===== src/rtl/touch_adc_pkg.sv =====
// touch_adc_pkg: shared states, control-byte field positions and result widths for the touch ADC responder
package touch_adc_pkg;
    typedef enum logic [1:0] {IDLE, CMD, BUSY, DATA} state_t;
    localparam int S_BIT    = 7;
    localparam int A_HI     = 6;
    localparam int A_LO     = 4;
    localparam int MODE_BIT = 3;
    localparam int SER_BIT  = 2;
    localparam int PD_HI    = 1;
    localparam int PD_LO    = 0;
    localparam int RES_W12  = 12;
    localparam int RES_W8   = 8;
endpackage


===== src/rtl/touch_adc_sync_edge.sv =====
// touch_adc_sync_edge: multi-stage synchronizer for W lines; bit 0 also gets rise/fall pulses, the others are plain levels
module touch_adc_sync_edge #(
    parameter int             STAGES = 2,
    parameter int             W      = 3,
    parameter logic [W-1:0]   INIT   = '0
) (
    input  logic         clk,
    input  logic         rst_n,
    input  logic [W-1:0] d,
    output logic [W-1:1] q,
    output logic         rise,
    output logic         fall
);
    logic [STAGES-1:0][W-1:0] sync;
    logic                     prev;

    // shift the raw pins through the synchronizer chain and remember the previous bit-0 sample
    always_ff @(posedge clk or negedge rst_n) begin
        if (!rst_n) begin
            sync <= {STAGES{INIT}};
            prev <= INIT[0];
        end else begin
            sync <= {sync[STAGES-2:0], d};
            prev <= sync[STAGES-1][0];
        end
    end

    assign q    = sync[STAGES-1][W-1:1];
    assign rise = sync[STAGES-1][0] & ~prev;
    assign fall = ~sync[STAGES-1][0] & prev;
endmodule


===== src/rtl/touch_adc_responder.sv =====
// touch_adc_responder: device-side model of an ADS7843-style touch ADC serial port returning injected X/Y values
module touch_adc_responder
    import touch_adc_pkg::*;
#(
    parameter int         SYNC_STAGES = 2,
    parameter logic [2:0] CH_X        = 3'b101,
    parameter logic [2:0] CH_Y        = 3'b001
) (
    input  logic        clk_clk,
    input  logic        reset_reset_n,
    input  logic        cs_n,
    input  logic        dclk,
    input  logic        din,
    output logic        dout,
    output logic        busy,
    output logic        pen_intr_n,
    input  logic [11:0] x_value,
    input  logic [11:0] y_value,
    input  logic        pen_down
);
    state_t      state, state_n;
    logic [3:0]  cnt, cnt_n;
    logic [5:0]  ctrl, ctrl_n;
    logic [11:0] res, res_n, val;
    logic        dout_n, busy_n, pen_en, pen_en_n;
    logic [2:1]  sq;
    logic        cs_q, din_q, rise, fall;

    touch_adc_sync_edge #(.STAGES(SYNC_STAGES), .W(3), .INIT(3'b100)) u_sync (
        .clk   (clk_clk),
        .rst_n (reset_reset_n),
        .d     ({cs_n, din, dclk}),
        .q     (sq),
        .rise  (rise),
        .fall  (fall)
    );

    assign cs_q  = sq[2];
    assign din_q = sq[1];
    // ctrl holds command bits 6..1 (start bit dropped); the 8th bit arrives live on din_q
    assign val   = ctrl[A_HI-1:A_LO-1] == CH_X ? x_value :
                   ctrl[A_HI-1:A_LO-1] == CH_Y ? y_value : 12'h000;

    // state and output registers; pen interrupt is registered from the current state
    always_ff @(posedge clk_clk or negedge reset_reset_n) begin
        if (!reset_reset_n) begin
            state      <= IDLE;
            cnt        <= '0;
            ctrl       <= '0;
            res        <= '0;
            dout       <= 1'b0;
            busy       <= 1'b0;
            pen_en     <= 1'b1;
            pen_intr_n <= 1'b1;
        end else begin
            state      <= state_n;
            cnt        <= cnt_n;
            ctrl       <= ctrl_n;
            res        <= res_n;
            dout       <= dout_n;
            busy       <= busy_n;
            pen_en     <= pen_en_n;
            pen_intr_n <= ~(pen_down & pen_en & (state == IDLE) & ~busy);
        end
    end

    // command capture on dclk rises, busy/data presentation on dclk falls; deselect overrides everything
    always_comb begin
        state_n  = state;
        cnt_n    = cnt;
        ctrl_n   = ctrl;
        res_n    = res;
        dout_n   = dout;
        busy_n   = busy;
        pen_en_n = pen_en;
        if (cs_q) begin
            state_n = IDLE;
            cnt_n   = '0;
            dout_n  = 1'b0;
            busy_n  = 1'b0;
        end else if (rise && din_q && (state == IDLE || (state == DATA && cnt == 4'd0))) begin
            state_n = CMD;
            cnt_n   = 4'd1;
            ctrl_n  = '0;
        end else if (rise && state == CMD) begin
            ctrl_n = {ctrl[4:0], din_q};
            cnt_n  = cnt + 4'd1;
            if (cnt == 4'd7) begin
                state_n  = BUSY;
                res_n    = ctrl[MODE_BIT-1] ? {val[11:4], 4'h0} : val;
                cnt_n    = ctrl[MODE_BIT-1] ? 4'(RES_W8 - 1) : 4'(RES_W12 - 1);
                pen_en_n = ~din_q;
            end
        end else if (fall) begin
            if (state == BUSY && !busy) begin
                busy_n = 1'b1;
            end else if (state == BUSY || (state == DATA && cnt != 4'd0)) begin
                state_n = DATA;
                busy_n  = 1'b0;
                dout_n  = res[11];
                res_n   = {res[10:0], 1'b0};
                cnt_n   = state == DATA ? cnt - 4'd1 : cnt;
            end else begin
                dout_n  = 1'b0;
                state_n = state == DATA ? IDLE : state;
            end
        end
    end
endmodule


===== config.mk =====
export PLATFORM = asap7
export DESIGN_NAME = touch_adc_responder
export DESIGN_NICKNAME = d
export VERILOG_FILES = /design/src/rtl/touch_adc_pkg.sv /design/src/rtl/touch_adc_sync_edge.sv /design/src/rtl/touch_adc_responder.sv
export SDC_FILE = /design/constraint.sdc
export NUM_CORES = 1
export LEC_CHECK = 0
export BUFFER_PORTS_ARGS = -buffer_cell BUFx2_ASAP7_75t_R
export CORE_UTILIZATION = 52
export CORNER = WC
export DETAILED_ROUTE_END_ITERATION = 7
export PLACE_DENSITY = 0.8
export SETUP_SLACK_MARGIN = 5.0
export SYNTH_ARGS = -nofsm -noshare
export SYNTH_HDL_FRONTEND = slang
export SYNTH_SLANG_ARGS = --single-unit

===== constraint.sdc =====
# times in ps, capacitances in fF
create_clock -name clk_clk -period 420 [get_ports clk_clk]
set_input_delay 84 -clock clk_clk [delete_from_list [all_inputs] [get_ports clk_clk]]
set_output_delay 84 -clock clk_clk [all_outputs]
set_load 2 [all_outputs]

==> flow_summary.json, run 1 <==
{
  "final_layout_size_suffix_gt1_frac": 0.378,
  "synth_xor_xnor_area_share": 0.00539,
  "cts-root-buf": "BUFx2",
  "first_iter_violations": 64,
  "finalSetupViolations": 0,
  "grt_max_degree": 30,
  "ios": 33,
  "synth_top_cell_by_area": "DFFASRHQNx1",
  "fmax_mhz": 2460,
  "htreeDepth": 2,
  "fin_nets": 317,
  "critical_path.startpoint_type": "register",
  "critPathLaunch": "state[1]",
  "report.final.hold_viol_count": 0,
  "clk_latency_ps": 77,
  "fp.dieW_um": 9.56,
  "yosysSeqAreaShare": 0.446,
  "clock_skew_ps": 8.41,
  "dp.cells": 324,
  "cts_buffers": 5,
  "drv_slew": 0,
  "critical_path_required_ps": 491,
  "min_from": "dclk",
  "synthTopCellsByArea": "DFFASRHQNx1, OA21x2, AO21x1",
  "cts_tree": "done",
  "fin_cells": 342,
  "yosys_warnings": 1,
  "synth-seq-cells": 35,
  "grt_pass1_vias": 2043,
  "rsz0062_at_grt": "no",
  "wirelength_um": 546,
  "r2r-start": "state[1]",
  "slew_headroom": 0.384,
  "dieArea_um2": 91.5,
  "postSynthCellCount": 206,
  "ys_dominant_reg_cell": "DFFASRHQNx1",
  "synth_adder_area_share": 0,
  "grt_usage": 0.0766,
  "yosys.area_share.simple": 0.113,
  "critPathArrivalTime_ps": 477,
  "synthDistinctLibCells": 34,
  "synth_common_cells": "DFFASRHQNx1, INVx1, OA21x2, AO21x1, BUFx2",
  "route.detailed.drc": 0,
  "path_clk_slew_ps": 50,
  "synth.most_common_cell": "DFFASRHQNx1",
  "dp_hpwl_um": 417,
  "ir_drop_mv": 1.18,
  "hp-class": "in2reg",
  "cts_max_path_buffers": 2,
  "max-cap-violations": 0,
  "overflow": 0,
  "core_um2": 54.7,
  "grt_pass1_wl_um": 894,
  "wl_per_cell_um": 1.60,
  "die_h_um": 9.56,
  "fin_tns_setup_ps": 0,
  "yosys.area.top_type_share": 0.446,
  "synth_comb_area_leader": "compound AO/OA/AOI/OAI gates",
  "drtPass1Iterations": 4,
  "syn-cell-area_um2": 29.8,
  "ant_nets": 0,
  "power-per-cell-area_nw_per_um2": 3270,
  "area_growth_syn_to_layout_pct": 21.5,
  "fin_crit_ps": 407,
  "rows": 27,
  "worst_pin_slew_ps": 197,
  "status": "finished, final reports clean",
  "fin_crit_sh": 0.968,
  "antenna_cells": 0,
  "cp-end-kind": "register",
  "avgSynthCellArea_um2": 0.144,
  "via_per_inst": 6.35,
  "worst-setup-path-type": "reg2reg",
  "route.vias.total": 2170,
  "clock_sinks": 35,
  "place.port_buffers": 32,
  "leakage_nw": 406,
  "initial_core_util": 0.544,
  "gp_congestion": 0.558,
  "async_flop_share": 1.00,
  "cp_max_fo": 11,
  "synth_compound_area_frac": 0.316
}
==> state kept, by name, indices dropped and copies added, names as in the netlist <==
signal / cells
u_sync.sync: 4
u_sync.prev: 1
cnt: 4
u_sync.q: 2
busy: 1
res: 12
pen_en: 1
state: 2
ctrl: 6
pen_intr_n: 1
dout: 1
==> repair_timing <==
action / CTS / global route
pin swaps: 0 / 2
endpoints found under the hold margin: 2 / 1
hold buffers: 2 / 1
gates resized for setup: 1 / 2
setup buffers: 1 / 6
setup endpoints to repair: 8 / 18
==> final timing paths <==
check                                  to  slack (ps)  depth (start not counted)
max in group asynchronous          res[9]         252                          2
min reg2reg                u_sync.sync[3]          68                          1
min                        u_sync.sync[0]          29                          2
max reg2reg                       res[10]          13                          6
min in group asynchronous     u_sync.prev          34                          1
max                               res[10]          13                          6
==> metal layers <==
layer / wire, µm / vias to the layer above / GRT usage / share of wire
M2: 195 / 1181 / 0.167 / 0.36
M4: 54 / 26 / 0.0271 / 0.099
M7: 0 / - / 0 / 0
M6: 0 / 0 / 0 / 0
M1: - / 844 / - / -
M3: 272 / 119 / 0.154 / 0.50
M5: 24 / 0 / 0.0250 / 0.044
==> stage by stage <==
stage | worst slack (ps) | power [W] | hold slack (ps) | utilization | area [µm²]
3_3_place_gp | 6.64 | 0.0000710 | 67.6 | 0.631 | 34.6
4_1_cts | 4.67 | 0.000119 | 0.794 | 0.650 | 35.6
5_1_grt | 2.99 | 0.000122 | 22.3 | 0.661 | 36.2
6_report | 13.5 | 0.000118 | 28.8 | 0.661 | 36.2
3_5_place_dp | 4.06 | 0.0000714 | 69.1 | 0.631 | 34.6
2_1_floorplan | 11.4 | 0.0000659 | 41.2 | - | 31.2
==> where the power goes <==
group / total [W] / switching [W] / internal, W
registers: 0.0000504 / 0.00000159 / 0.0000487
logic: 0.0000204 / 0.0000105 / 0.00000956
clock network: 0.0000474 / 0.0000237 / 0.0000238
total: 0.000118 / 0.0000358 / 0.0000821
==> critical path, cell delays in order (launching register included) <==
cell and delay (ps):
DFFASRHQNx1 133, INVx3 24, OR4x2 88, BUFx6f 41
AO221x1 48, OA21x2 28, OA21x2 36
==> layout make-up <==
cell class	instances	area (µm²)
tie	35	1.53
multi-input combinational	119	12.9
sequential	35	13.3
timing repair buffer	61	4.72
fill	301	18.6
tap	54	1.57
clock buffer	8	0.787
inverter	30	1.36
==> layout by cell type, fill, tap and decap left out, types with 6 or more instances in the layout <==
cell type    instances
AO22x1               7
BUFx2               60
NOR2x1               6
DFFASRHQNx1         35
OAI22x1              6
AO21x1              20
INVx1               28
AO221x1              8
TIEHIx1             35
AND3x1               7
OA21x2              25
==> logic make-up after synthesis <==
| logic type | after synthesis |
|---|---|
| flip-flops | 35 |
| AND/OR/NAND/NOR | 36 |
| other | 1 |
| AO/OA/AOI/OAI | 82 |
| buffers and inverters | 51 |
| XOR/XNOR | 1 |
Power figures use the tool's default switching activity.
==> run 2: changes to the inputs <==
Settings changed: CORE_UTILIZATION 52 to 57, PLACE_DENSITY 0.8 to 0.83.
Clock period 420 ps to 400 ps, I/O delays scaled along.
==> flow_summary.json, run 2 (synthesized netlist as in run 1, its figures left out) <==
{
  "status": "finished, violations left",
  "violations": "negative setup slack",
  "finalSetupViolations": 10,
  "cts_tree": "done",
  "cts_buffers": 5,
  "largest_register": "res",
  "cp_max_fo": 11,
  "finalInstanceArea_um2": 36.8,
  "via_per_inst": 6.48,
  "final_cell_mix": "BUFx2, DFFASRHQNx1, TIEHIx1",
  "ant_nets": 0,
  "grt_pass1_vias": 2087,
  "first_iter_violations": 85,
  "fin_crit_sh": 1.01,
  "ff2ff_setup_slack_ps": -6,
  "gp_congestion": 0.557,
  "min_from": "dclk",
  "worst-setup-path-type": "reg2reg",
  "critical_path.startpoint_type": "register",
  "fin_crit_ps": 406,
  "max-cap-violations": 0,
  "ios": 33,
  "final_layout_size_suffix_gt1_frac": 0.397,
  "dieArea_um2": 85.1,
  "route.vias.total": 2249,
  "clk_latency_ps": 78,
  "critPathArrivalTime_ps": 481,
  "wl_m2_um": 186,
  "critical_path_required_ps": 475,
  "wl_per_cell_um": 1.60,
  "slew_headroom": 0.472,
  "r2r-end": "res[8]",
  "grt_usage": 0.0837,
  "fp.dieW_um": 9.23,
  "antenna_cells": 0,
  "wirelength_um": 556,
  "route.detailed.drc": 0,
  "m4_length_um": 57,
  "place.port_buffers": 32,
  "rsz0062_at_grt": "yes",
  "fin_tns_setup_ps": -34.2,
  "drv_slew": 0,
  "fmax_mhz": 2470,
  "grt_pass1_wl_um": 911,
  "drtPass1Iterations": 3,
  "die_h_um": 9.23,
  "critPathLaunch": "state[0]",
  "path_clk_slew_ps": 53,
  "power-per-cell-area_nw_per_um2": 3430,
  "grt_max_degree": 25,
  "clock_sinks": 35,
  "pre_cts_slack_ps": -5.79,
  "core_um2": 50.4,
  "report.final.hold_viol_count": 0,
  "hp-class": "in2reg",
  "dp_hpwl_um": 421,
  "area_growth_syn_to_layout_pct": 23.7,
  "reg.largest.list": "res x12, ctrl x6",
  "fin_nets": 324,
  "leakage_nw": 428,
  "cts_max_path_buffers": 2,
  "mostFrequentLayoutCell": "BUFx2",
  "finalPower_w": 0.000126,
  "overflow": 0,
  "finalCoreUtilization": 0.730,
  "rows": 26,
  "route.m3.wl_um": 283,
  "setup_ws_ps": -5.58,
  "place_area_um2": 35.2,
  "cts-root-buf": "BUFx2",
  "worst_pin_slew_ps": 169,
  "largest_reg_flops": 12,
  "clock_skew_ps": 9.48,
  "cp-endpoint": "res[8]",
  "r2r-start": "state[0]",
  "cp-end-kind": "register",
  "ir_drop_mv": 1.08,
  "initial_core_util": 0.590,
  "rr_worst_depth": 6,
  "htreeDepth": 2
}
==> run 2: metrics by stage <==
step | instances | hold slack [ps]
6_report | 347 | 18.3
5_1_grt | 347 | 10.4
4_1_cts | 342 | 17.1
3_5_place_dp | 328 | 69.2
3_3_place_gp | 328 | 67.6
2_1_floorplan | 240 | 37.2
==> run 2: layout make-up <==
type	count	area (µm²)
Tie cell	35	1.53
Multi-Input combinational cell	119	12.9
Fill cell	276	13.6
Inverter	30	1.37
Clock buffer	7	0.714
Sequential cell	35	13.3
Timing Repair Buffer	68	5.41
Clock inverter	1	0.0875
Tap cell	52	1.52
==> run 2: layer usage <==
layer / vias up / part of all wire / global-route usage
M1: 858 / - / -
M2: 1216 / 0.33 / 0.179
M3: 147 / 0.51 / 0.167
M4: 28 / 0.10 / 0.0300
M5: 0 / 0.050 / 0.0338
M6: 0 / 0 / 0
M7: - / 0 / 0
==> run 2: what timing repair did <==
item,4_1_cts,5_1_grt
pin swaps,6,5
setup endpoints to repair,11,19
gates resized for setup,1,1
endpoints found under the hold margin,3,0
setup buffers,3,4
hold buffers,3,0
gates cloned,0,1
==> run 2: how the worst min path moves through the flow <==
| stage | slack (ps) | endpoint | cells past startpoint |
|---|---|---|---|
| 2_1_floorplan | 37 | pen_en | 0 |
| 4_1_cts | 17 | u_sync.sync[0] | 2 |
| 5_1_grt | 10 | u_sync.sync[0] | 2 |
| 6_report | 18 | u_sync.sync[0] | 2 |
| 3_5_place_dp | 69 | u_sync.sync[3] | 1 |
| 3_3_place_gp | 68 | u_sync.sync[3] | 1 |
==> run 2: critical path, stage by stage (launching register included) <==
cell and delay (ps):
DFFASRHQNx1 120, BUFx3 43, OR4x2 85, BUFx6f 41
AO221x1 48, OA21x2 28, OA21x2 36
==> run 2: where the power goes <==
| group | switching (W) | internal, W | total, W |
|---|---|---|---|
| clock network | 0.0000268 | 0.0000241 | 0.0000509 |
| registers | 0.00000153 | 0.0000511 | 0.0000527 |
| logic | 0.0000115 | 0.0000106 | 0.0000224 |
| total | 0.0000399 | 0.0000858 | 0.000126 |
